**config.mk**
```make
export PLATFORM = ihp-sg13g2
export DESIGN_NAME = msg_buffer
export DESIGN_NICKNAME = d
export VERILOG_FILES = /design/src/rtl/msg_buffer.sv
export SDC_FILE = /design/constraint.sdc
export NUM_CORES = 1
export LEC_CHECK = 0
export BUFFER_PORTS_ARGS = -buffer_cell sg13g2_buf_2
export CELL_PAD_IN_SITES_DETAIL_PLACEMENT = 2
export CELL_PAD_IN_SITES_GLOBAL_PLACEMENT = 2
export CORE_MARGIN = 20
export CORE_UTILIZATION = 46
export CTS_BUF_LIST = sg13g2_buf_4 sg13g2_buf_8
export DETAILED_ROUTE_END_ITERATION = 12
export GPL_ROUTABILITY_DRIVEN = 0
export PLACE_DENSITY_LB_ADDON = 0.15
export SKIP_LAST_GASP = 1
export SLEW_MARGIN = 20
export SYNTH_ARGS = -nofsm -noshare
export SYNTH_HDL_FRONTEND = slang
export SYNTH_SLANG_ARGS = --single-unit
```
**constraint.sdc**
```tcl
create_clock -name clk -period 2 [get_ports clk]
set_clock_uncertainty 0.1 [all_clocks]
set_input_delay 0.3 -clock clk [delete_from_list [all_inputs] [get_ports clk]]
set_output_delay 0.3 -clock clk [all_outputs]
set_load 0.05 [all_outputs]
```
**src/rtl/msg_buffer.sv**
```systemverilog
// Message FIFO between msg_parser and its consumer: first-word-fall-through, drops on full.
// Optional MSG_BUFFER_STATS_EN adds saturating drop_count / err_count outputs.
module msg_buffer #(
    parameter int MAX_MSG_BYTES = 32,
    parameter int DEPTH         = 4
) (
    input  logic                       clk,
    input  logic                       rst,
    input  logic                       in_msg_valid,
    input  logic [15:0]                in_msg_length,
    input  logic [MAX_MSG_BYTES*8-1:0] in_msg_data,
    input  logic                       in_msg_error,
    output logic                       out_valid,
    input  logic                       out_ready,
    output logic [15:0]                out_length,
    output logic [MAX_MSG_BYTES*8-1:0] out_data,
    output logic                       full,
    output logic                       empty,
    output logic                       overflow
`ifdef MSG_BUFFER_STATS_EN
    ,
    output logic [15:0]                drop_count,
    output logic [15:0]                err_count
`endif
);
    localparam int AW = $clog2(DEPTH);
    localparam int DW = MAX_MSG_BYTES * 8;

    logic [15:0]   mem_len  [DEPTH];
    logic [DW-1:0] mem_data [DEPTH];
    logic [AW-1:0] rd_ptr, wr_ptr;
    logic [AW:0]   count;

    logic          len_ok, good, bad, pop, wr, drop;
    logic [DW-1:0] masked_data;

    assign len_ok = (in_msg_length != 16'd0) && (in_msg_length <= 16'(MAX_MSG_BYTES));
    assign good   = in_msg_valid && !in_msg_error && len_ok;
    assign bad    = in_msg_valid && !good;
    assign pop    = out_valid && out_ready;
    assign wr     = good && (!full || pop);
    assign drop   = good && full && !pop;

    assign empty     = (count == '0);
    assign full      = (count == (AW+1)'(DEPTH));
    assign out_valid = !empty;

    // Bytes beyond the message length are stored as zero so the consumer never sees stale payload.
    always_comb begin
        masked_data = '0;
        for (int i = 0; i < MAX_MSG_BYTES; i++) begin
            if (16'(i) < in_msg_length)
                masked_data[i*8 +: 8] = in_msg_data[i*8 +: 8];
        end
    end

    always_ff @(posedge clk) begin
        if (!rst && wr) begin
            mem_len[wr_ptr]  <= in_msg_length;
            mem_data[wr_ptr] <= masked_data;
        end
    end

    always_ff @(posedge clk) begin
        if (rst) begin
            rd_ptr   <= '0;
            wr_ptr   <= '0;
            count    <= '0;
            overflow <= 1'b0;
        end else begin
            if (wr)  wr_ptr <= wr_ptr + 1'b1;
            if (pop) rd_ptr <= rd_ptr + 1'b1;
            if (wr && !pop)      count <= count + 1'b1;
            else if (pop && !wr) count <= count - 1'b1;
            if (drop) overflow <= 1'b1;
        end
    end

    assign out_length = out_valid ? mem_len[rd_ptr]  : 16'd0;
    assign out_data   = out_valid ? mem_data[rd_ptr] : '0;

`ifdef MSG_BUFFER_STATS_EN
    always_ff @(posedge clk) begin
        if (rst) begin
            drop_count <= '0;
            err_count  <= '0;
        end else begin
            if (drop && drop_count != 16'hFFFF) drop_count <= drop_count + 1'b1;
            if (bad  && err_count  != 16'hFFFF) err_count  <= err_count + 1'b1;
        end
    end
`endif

endmodule

```
==> results.py, run 1 <==
metrics = {
    "die": {
        "tapCellCount": 0,
        "rows": 121,
        "num_io_pins": 553,
        "core-area_um2": 211000,
        "die-area_um2": 251000,
        "initial_core_util": 0.464,
        "die_h_um": 501,
        "chipWidth_um": 501,
    },
    "clocking": {
        "clkTransAtPathRegs_ns": 0.03,
        "cts_max_path_buffers": 4,
        "cts_tree": "done",
        "worstSkewPairLatency_ns": 0.47,
        "htreeDepth": 5,
        "cts_sinks": 1098,
        "cts_buffers": 187,
        "root_buffer": "buf_8",
    },
    "drt": {
        "wl_per_cell_um": 39.0,
        "drc": 0,
        "routed_via_density": 5.70,
        "vias": 32600,
        "drtAntennaViolNets": 0,
        "drtPass1Iterations": 5,
        "wl_um": 223000,
        "drt_iter0_markers": 1255,
    },
    "critical_path": {
        "crit_arrival_ns": 1.56,
        "crit_chain": "buf_16 -> buf_16 -> buf_2 -> buf_8 -> mux4_1 -> and2_1 -> buf_8",
        "criticalPathCategory": "flip-flop to primary output",
        "cp_slowest_cell": "mux4_1",
        "reg2reg_depth": 10,
        "required_ns": 1.60,
        "r2r_setup_slack_ns": 0.15,
        "path_max_fanout": 8,
        "slowest_delay_ns": 0.29,
        "r2r_end": "mem_data[0][72]",
        "critPathBufInv": 5,
        "end_kind": "primary output",
        "r2r_start": "count[2]",
        "path_delay_family": "buffers and inverters",
        "startpoint_type": "flip-flop",
        "crit_cells": 7,
        "endpoint": "out_length[4]",
    },
    "synthesis": {
        "netlist_area_um2": 97700,
        "synth-main-ff-cell": "dfrbpq_1",
        "ys_warn_count": 1,
        "synthCells": 3579,
        "syn_avg_cell_area_um2": 27.3,
        "ys_ff_latch": 1098,
        "seq_area_frac_synth": 0.550,
        "ys_types": 31,
    },
    "power": {
        "total_power_mw": 44.0,
        "p_leak_nw": 6420,
        "p_sw_mw": 6.47,
        "seq_power_share": 0.676,
        "ir_drop_mv": 9.98,
        "p_per_area_nw_per_um2": 353,
        "combPwrFrac": 0.026,
        "switching_share": 0.147,
        "p_clk_frac": 0.298,
        "p_int_mw": 37.5,
    },
    "run": {
        "maxCapViolCount": 0,
    },
    "place": {
        "port_buffers": 552,
        "dp_hpwl_um": 161000,
        "placed_cells": 5237,
    },
    "layout": {
        "fill_cells": 10800,
        "stdcell_count": 5709,
        "drive_above_1_share": 0.220,
        "regArea_um2": 53800,
        "final_net_count": 5974,
        "area_growth_pct": 27.4,
        "multi_input_area_um2": 35900,
    },
    "global_route": {
        "globalRouteOverflowTotal": 0,
        "grt_pass1_wl_um": 313000,
        "grt_pass1_vias": 37800,
        "grt_max_degree": 17,
        "antenna_found_initial": 4,
        "grtUsageTotal": 0.108,
    },
    "timing": {
        "drv_fanout": 1,
        "rsz0062_at_grt": "yes",
        "maxSlewViolCount": 0,
        "clock.fmax_mhz": 511,
        "slew_headroom": 0.835,
        "period_minus_slack_ns": 1.96,
        "tightest_slew_ns": 0.414,
        "setup_viol": 0,
        "hold_viol": 0,
        "finalCritPeriodShare": 0.979,
    },
    "outcome": {
        "status": "finished, violations left",
        "failed_checks": "max-fanout violations",
    },
    "hold_path": {
        "hp-class": "input pin to flip-flop",
    },
}
routing by layer:
layer,up-vias,wire [um],global-route usage
Metal5,-,21,0
Metal4,2,1650,0.000379
Metal3,193,94800,0.173
Metal2,15400,126000,0.267
Metal1,16900,-,-
stage by stage:
stage | cell area, um^2 | setup WS [ns] | setup TNS, ns | hold WS, ns | utilization
after CTS | 122000 | -0.0695 | -3.49 | 0.000660 | 0.577
final | 125000 | 0.0425 | 0 | 0.0732 | 0.591
after global routing | 125000 | -0.154 | -17.73 | -0.00835 | 0.591
after detailed placement | 110000 | -0.467 | -331.41 | 0.166 | 0.521
after global placement | 110000 | -0.478 | -344.13 | 0.164 | 0.521
after floorplan | 106000 | 0.318 | 0 | 0.154 | -
synth_stat cells, types with 9 or more instances:
cell	count	area [um^2]
a21oi_1	10	90.7
nor2b_1	93	844
dfrbpq_1	1098	53800
nand2_1	9	65.3
mux2_1	1050	19100
and2_1	484	4390
nand4_1	9	98.0
buf_16	120	5440
buf_2	31	281
mux4_1	272	10400
nor2_1	21	152
nand2b_1	9	81.6
buf_1	299	2170
buf_4	10	145
o21ai_1	11	99.8
cells in the final DEF, fill, tap and decap left out:
master,Yosys,final
buf_4,10,198
inv_2,0,2
nand3_1,2,2
buf_8,7,513
or2_1,3,3
a21o_1,6,6
nor3_1,6,6
and2_2,0,100
mux2_1,1050,1050
or4_1,1,1
nand2b_1,9,9
and2_1,484,384
o21ai_1,11,11
mux4_1,272,272
dfrbpq_1,1098,1093
nor4_1,6,6
nand4_1,9,9
a21oi_1,10,10
dfrbpq_2,0,5
inv_1,7,7
nand2_1,9,9
nor2b_1,93,93
antennanp,0,1
buf_1,299,122
a221oi_1,3,3
buf_2,31,344
xor2_1,1,1
buf_16,120,90
nor4_2,2,2
nor2_1,21,21
nor3_2,1,1
or3_1,3,3
tiehi,1,1098
and4_1,2,2
dlygate4sd3_1,0,230
xnor2_1,2,2
flip-flops by register name, indices dropped and copies added, names as in the netlist, named ones only:
| name | cells |
|---|---|
| overflow | 1 |
| mem_len | 64 |
| wr_ptr | 2 |
| rd_ptr | 2 |
| count | 3 |
| mem_data | 1024 |
worst register-to-register path: cells and delay by family, from the launching register on:
kind / cells / stage delay, ns
buf+inv: 5 / 0.63
flops: 1 / 0.20
mux: 1 / 0.17
simple gates: 4 / 0.65
cell families after synthesis:
| family | synth area share |
|---|---|
| other cells | 0.0000742 |
| flops | 0.550 |
| buf+inv | 0.0843 |
| xor+xnor | 0.000445 |
| simple gates | 0.0608 |
| compound gates | 0.00317 |
| mux | 0.301 |
power groups by stage:
| stage | registers [mW] | logic, mW | clock network (mW) |
|---|---|---|---|
| after CTS | 29.7 | 1.07 | 13.2 |
| final | 29.7 | 1.16 | 13.1 |
| after floorplan | 30.0 | 0.521 | 0 |
| after detailed placement | 30.0 | 0.800 | 0 |
| after global placement | 30.0 | 0.795 | 0 |
| after global routing | 29.7 | 1.28 | 14.0 |
what timing repair did:
| item | CTS | global route |
|---|---|---|
| endpoints found under the hold margin | 823 | 27 |
| setup buffers | 11 | 30 |
| endpoints found under the setup margin | 273 | 452 |
| gates resized for setup | 542 | 298 |
| hold buffers | 218 | 12 |
| pin swaps | 49 | 73 |
worst min-delay path by stage:
stage                     startpoint               end  slack (ns)  depth (start not counted)
finish              in_msg_data[131]  mem_data[3][131]        0.07                          3
global route         in_msg_data[62]   mem_data[3][62]      -0.008                          3
detailed placement    mem_len[2][14]    mem_len[2][14]        0.17                          1
CTS                  in_msg_data[69]   mem_data[2][69]      0.0007                          3
global placement       mem_len[2][7]     mem_len[2][7]        0.16                          1
floorplan             mem_len[1][10]    mem_len[1][10]        0.15                          1
area by class of cell:
cell class / count / share of cell area
sequential: 1098 / 0.432
multi-input combinational: 2006 / 0.288
timing repair buffer: 1299 / 0.178
tie: 1098 / 0.0640
clock buffer: 198 / 0.0375
inverter: 7 / 0.000321
clock inverter: 2 / 0.000102
antenna: 1 / 0.0000437
Power figures use the tool's default switching activity.
==> inputs of run 2 (changes only) <==
Settings changed: BUFFER_PORTS_ARGS -buffer_cell sg13g2_buf_2 to not set, CORE_ASPECT_RATIO set to 1.5, CORE_UTILIZATION 46 to 49, DONT_BUFFER_PORTS set to 1, RECOVER_POWER set to 25.
==> results.py, run 2 (synthesis gave the netlist of run 1 again) <==
metrics = {
    "layout": {
        "mostFrequentLayoutCells": "tiehi, dfrbpq_1, mux2_1",
        "regArea_um2": 53800,
        "drive_above_1_share": 0.168,
        "fill_cells": 9861,
        "fin_util": 0.613,
        "final_net_count": 5710,
        "largest_reg_flops": 1024,
        "n_antenna_cell": 0,
        "multi_input_area_um2": 35800,
        "area_growth_pct": 24.3,
        "top_register": "mem_data",
        "reg_top3": "mem_data: 1024 flops, mem_len: 64 flops, count: 3 flops",
        "layout.cells.most_common": "tiehi",
    },
    "drt": {
        "wl_per_cell_um": 42.3,
        "drtPass1Iterations": 5,
        "drc": 0,
        "drtAntennaViolNets": 0,
        "wl_um": 230000,
        "vias": 32300,
        "routed_via_density": 5.94,
        "drt_iter0_markers": 1426,
    },
    "power": {
        "p_per_area_nw_per_um2": 362,
        "p_leak_nw": 5820,
        "combPwrFrac": 0.023,
        "p_int_mw": 37.4,
        "p_sw_mw": 6.57,
        "total_power_mw": 43.9,
        "ir_drop_mv": 8.83,
        "p_clk_frac": 0.301,
        "switching_share": 0.149,
        "seq_power_share": 0.676,
    },
    "timing": {
        "hold_viol": 0,
        "rsz0062_at_grt": "yes",
        "period_minus_slack_ns": 2.05,
        "finalCritPeriodShare": 1.02,
        "tightest_slew_ns": 0.564,
        "drv_fanout": 1,
        "clock.fmax_mhz": 489,
        "slew_headroom": 0.775,
        "holdWs_ns": 0.0791,
        "maxSlewViolCount": 0,
        "finalSetupTns_ns": -1.26,
        "setup_viol": 69,
        "setup_ws_ns": -0.0463,
    },
    "clocking": {
        "root_buffer": "buf_8",
        "htreeDepth": 5,
        "cts_sinks": 1098,
        "cts_buffers": 187,
        "clkTransAtPathRegs_ns": 0.04,
        "cts_tree": "done",
        "cts_max_path_buffers": 4,
        "worstSkewPairLatency_ns": 0.48,
    },
    "global_route": {
        "grt_max_degree": 17,
        "grt_pass1_vias": 36700,
        "grt_pass1_wl_um": 322000,
        "globalRouteOverflowTotal": 0,
        "antenna_found_initial": 1,
        "grtUsageTotal": 0.119,
    },
    "die": {
        "initial_core_util": 0.493,
        "tapCellCount": 0,
        "rows": 144,
        "die_h_um": 587,
        "num_io_pins": 553,
        "core-area_um2": 198000,
        "die-area_um2": 238000,
        "chipWidth_um": 405,
    },
    "critical_path": {
        "end_kind": "flip-flop",
        "path_max_fanout": 7,
        "crit_arrival_ns": 2.29,
        "required_ns": 2.25,
        "startpoint_type": "input pin",
        "reg2reg_depth": 8,
        "criticalPathCategory": "input pin to flip-flop",
    },
    "hold_path": {
        "hp-class": "input pin to flip-flop",
        "hold_path_depth": 4,
    },
    "place": {
        "post-place-ws_ns": -0.124,
        "dp_hpwl_um": 160000,
        "port_buffers": 0,
    },
    "outcome": {
        "failed_checks": "max-fanout violations, negative setup slack",
        "status": "finished, violations left",
    },
    "run": {
        "maxCapViolCount": 0,
    },
}
run 2: worst max-delay path: stages:
cell     delay, ns
nor4_1        0.47
nand4_1       0.21
buf_4         0.12
nor3_2        0.09
and4_1        0.20
buf_1         0.19
buf_1         0.34
buf_8         0.18
mux2_1        0.17
run 2: area by class of cell:
cell class / instances / area share
Inverter: 7 / 0.000328
Clock inverter: 2 / 0.000134
Timing Repair Buffer: 1035 / 0.159
Multi-Input combinational cell: 2006 / 0.295
Tie cell: 1098 / 0.0656
Sequential cell: 1098 / 0.443
Clock buffer: 197 / 0.0382
run 2: repair_timing:
item,in CTS,in global routing
hold endpoints to repair,1058,0
pin swaps,13,70
setup buffers,2,27
gates resized for setup,165,169
hold buffers,265,0
setup endpoints to repair,272,272
run 2: path summary, 6_finish.rpt:
path                     start               end  slack, ns
min reg2reg      mem_len[2][7]     mem_len[2][7]       0.17
min                  out_ready          count[0]       0.08
max reg2reg           count[1]   mem_data[1][50]       0.04
max          in_msg_length[10]  mem_data[0][244]      -0.05
run 2: metal layers:
metal,GRT usage,routed length [um],up-vias
Metal3,0.180,94700,266
Metal2,0.307,133000,15600
Metal5,0,47,-
Metal4,0.00146,2330,4
Metal1,-,-,16400
run 2: stage by stage:
step                cell area [um^2]  instances
floorplan                     106000       4676
global placement              111000       4948
detailed placement            111000       4948
CTS                           121000       5414
global route                  122000       5443
finish                        122000       5443
run 2: power groups by stage:
stage / Sequential (mW) / Clock (mW) / Combinational (mW)
2_1_floorplan: 30.0 / 0 / 0.521
3_3_place_gp: 30.0 / 0 / 0.544
3_5_place_dp: 30.0 / 0 / 0.549
4_1_cts: 29.7 / 13.2 / 0.917
5_1_grt: 29.7 / 14.1 / 1.12
6_report: 29.7 / 13.2 / 1.02
==> inputs of run 3 (changes only) <==
Settings changed: RECOVER_POWER 25 to 50.
==> results.py, run 3 (synthesis gave the netlist of run 1 again) <==
metrics = {
    "layout": {
        "reg_top3": "mem_data: 1024 flops, mem_len: 64 flops, count: 3 flops",
        "n_antenna_cell": 0,
        "fill_cells": 9870,
        "mostFrequentLayoutCells": "tiehi, dfrbpq_1, mux2_1",
        "final_cell_area_um2": 121000,
        "layout.cells.most_common": "tiehi",
        "fin_util": 0.612,
        "top_register": "mem_data",
        "area_growth_pct": 24.2,
        "final_net_count": 5710,
        "drive_above_1_share": 0.166,
        "largest_reg_flops": 1024,
    },
    "drt": {
        "drtAntennaViolNets": 0,
        "wl_per_cell_um": 42.3,
        "vias": 32400,
        "routed_via_density": 5.95,
        "drtPass1Iterations": 4,
        "wl_um": 230000,
        "drc": 0,
        "drt_iter0_markers": 1451,
    },
    "global_route": {
        "globalRouteOverflowTotal": 0,
        "grt_max_degree": 17,
        "grtUsageTotal": 0.119,
        "antenna_found_initial": 1,
        "grt_pass1_vias": 36700,
        "grt_pass1_wl_um": 322000,
    },
    "power": {
        "ir_drop_mv": 8.78,
        "p_clk_frac": 0.301,
        "switching_share": 0.150,
        "p_sw_mw": 6.57,
        "seq_power_share": 0.676,
        "p_per_area_nw_per_um2": 362,
        "p_leak_nw": 5820,
        "combPwrFrac": 0.023,
        "p_int_mw": 37.4,
    },
    "outcome": {
        "status": "finished, violations left",
        "failed_checks": "max-fanout violations, negative setup slack",
    },
    "clocking": {
        "clkTransAtPathRegs_ns": 0.04,
        "cts_buffers": 187,
        "cts_max_path_buffers": 4,
        "cts_tree": "done",
        "worstSkewPairLatency_ns": 0.48,
        "root_buffer": "buf_8",
        "cts_sinks": 1098,
        "htreeDepth": 5,
    },
    "timing": {
        "finalCritPeriodShare": 1.02,
        "tightest_slew_ns": 0.564,
        "drv_fanout": 1,
        "clock.fmax_mhz": 488,
        "slew_headroom": 0.775,
        "hold_viol": 0,
        "rsz0062_at_grt": "yes",
        "maxSlewViolCount": 0,
        "period_minus_slack_ns": 2.05,
        "finalSetupTns_ns": -1.31,
        "setup_viol": 68,
        "setup_ws_ns": -0.0476,
    },
    "hold_path": {
        "hold_end": "count[0]",
        "hold_path_depth": 4,
        "hp-class": "input pin to flip-flop",
        "hp-start": "out_ready",
    },
    "critical_path": {
        "crit_arrival_ns": 2.29,
        "startpoint_type": "input pin",
        "criticalPathCategory": "input pin to flip-flop",
        "path_max_fanout": 8,
        "reg2reg_depth": 8,
        "r2r_setup_slack_ns": 0.04,
        "r2r_start": "count[1]",
        "r2r_end": "mem_data[3][153]",
        "required_ns": 2.25,
        "end_kind": "flip-flop",
    },
    "die": {
        "rows": 144,
        "chipWidth_um": 405,
        "die_h_um": 587,
        "die-area_um2": 238000,
        "core-area_um2": 198000,
        "tapCellCount": 0,
        "initial_core_util": 0.493,
        "num_io_pins": 553,
    },
    "run": {
        "maxCapViolCount": 0,
    },
    "place": {
        "dp_hpwl_um": 160000,
        "place_area_um2": 111000,
        "port_buffers": 0,
    },
}
-- run 3: cell count changes in the layout (fill, tap and decap cells not counted) --
cell,change
buf_4,-7
buf_16,-1
buf_8,-2
buf_1,+6
buf_2,+4
-- run 3: worst max path at each step --
stage,start,endpoint,depth (start not counted)
2_1_floorplan,in_msg_length[10],mem_len[0][4],9
3_3_place_gp,in_msg_length[12],mem_data[2][206],10
3_5_place_dp,in_msg_length[12],mem_data[3][155],10
4_1_cts,flip-flop,out_data[0],6
5_1_grt,flip-flop,out_data[196],7
6_report,in_msg_length[10],mem_data[3][153],10
-- run 3: layout make-up --
cell class / count / area (um^2) / share of cell area
timing repair buffer: 1035 / 19100 / 0.158
clock buffer: 197 / 4650 / 0.0383
inverter: 7 / 39.9 / 0.000329
tie: 1098 / 7970 / 0.0656
sequential: 1098 / 53800 / 0.443
multi-input combinational: 2006 / 35800 / 0.295
clock inverter: 2 / 16.3 / 0.000135
-- run 3: stage by stage --
step	hold WS (ns)	total power, mW	instances	setup slack [ns]
floorplan	0.154	30.5	4676	0.318
global placement	0.163	30.6	4948	-0.135
detailed placement	0.166	30.6	4948	-0.124
CTS	0.00743	43.8	5414	-0.0804
global route	0.0181	44.9	5443	-0.181
finish	0.0774	43.9	5443	-0.0476
-- run 3: metal layers --
layer,up-vias,track usage,routed length [um]
Metal1,16400,-,-
Metal3,249,0.180,94800
Metal2,15700,0.307,133000
Metal4,4,0.00146,2140
Metal5,-,0,47
-- run 3: repair_timing --
item / 4_1_cts / 5_1_grt
endpoints found under the hold margin: 1058 / 0
resized for setup: 165 / 169
pin swaps: 13 / 70
setup buffers: 2 / 27
setup endpoints to repair: 272 / 272
hold buffers: 265 / 0
-- run 3: power groups by stage --
stage               Clock [mW]  Sequential (mW)  Combinational, mW
floorplan                    0             30.0              0.521
global placement             0             30.0              0.544
detailed placement           0             30.0              0.549
CTS                       13.2             29.7              0.917
global route              14.1             29.7               1.12
finish                    13.2             29.7               1.02
-- run 3: worst max-delay path, stage by stage --
cell and delay (ns):
nor4_1 0.47, nand4_1 0.21, buf_4 0.12, nor3_2 0.09, buf_1 0.11, nand4_1 0.17
buf_1 0.27, buf_2 0.22, buf_4 0.15, mux2_1 0.16
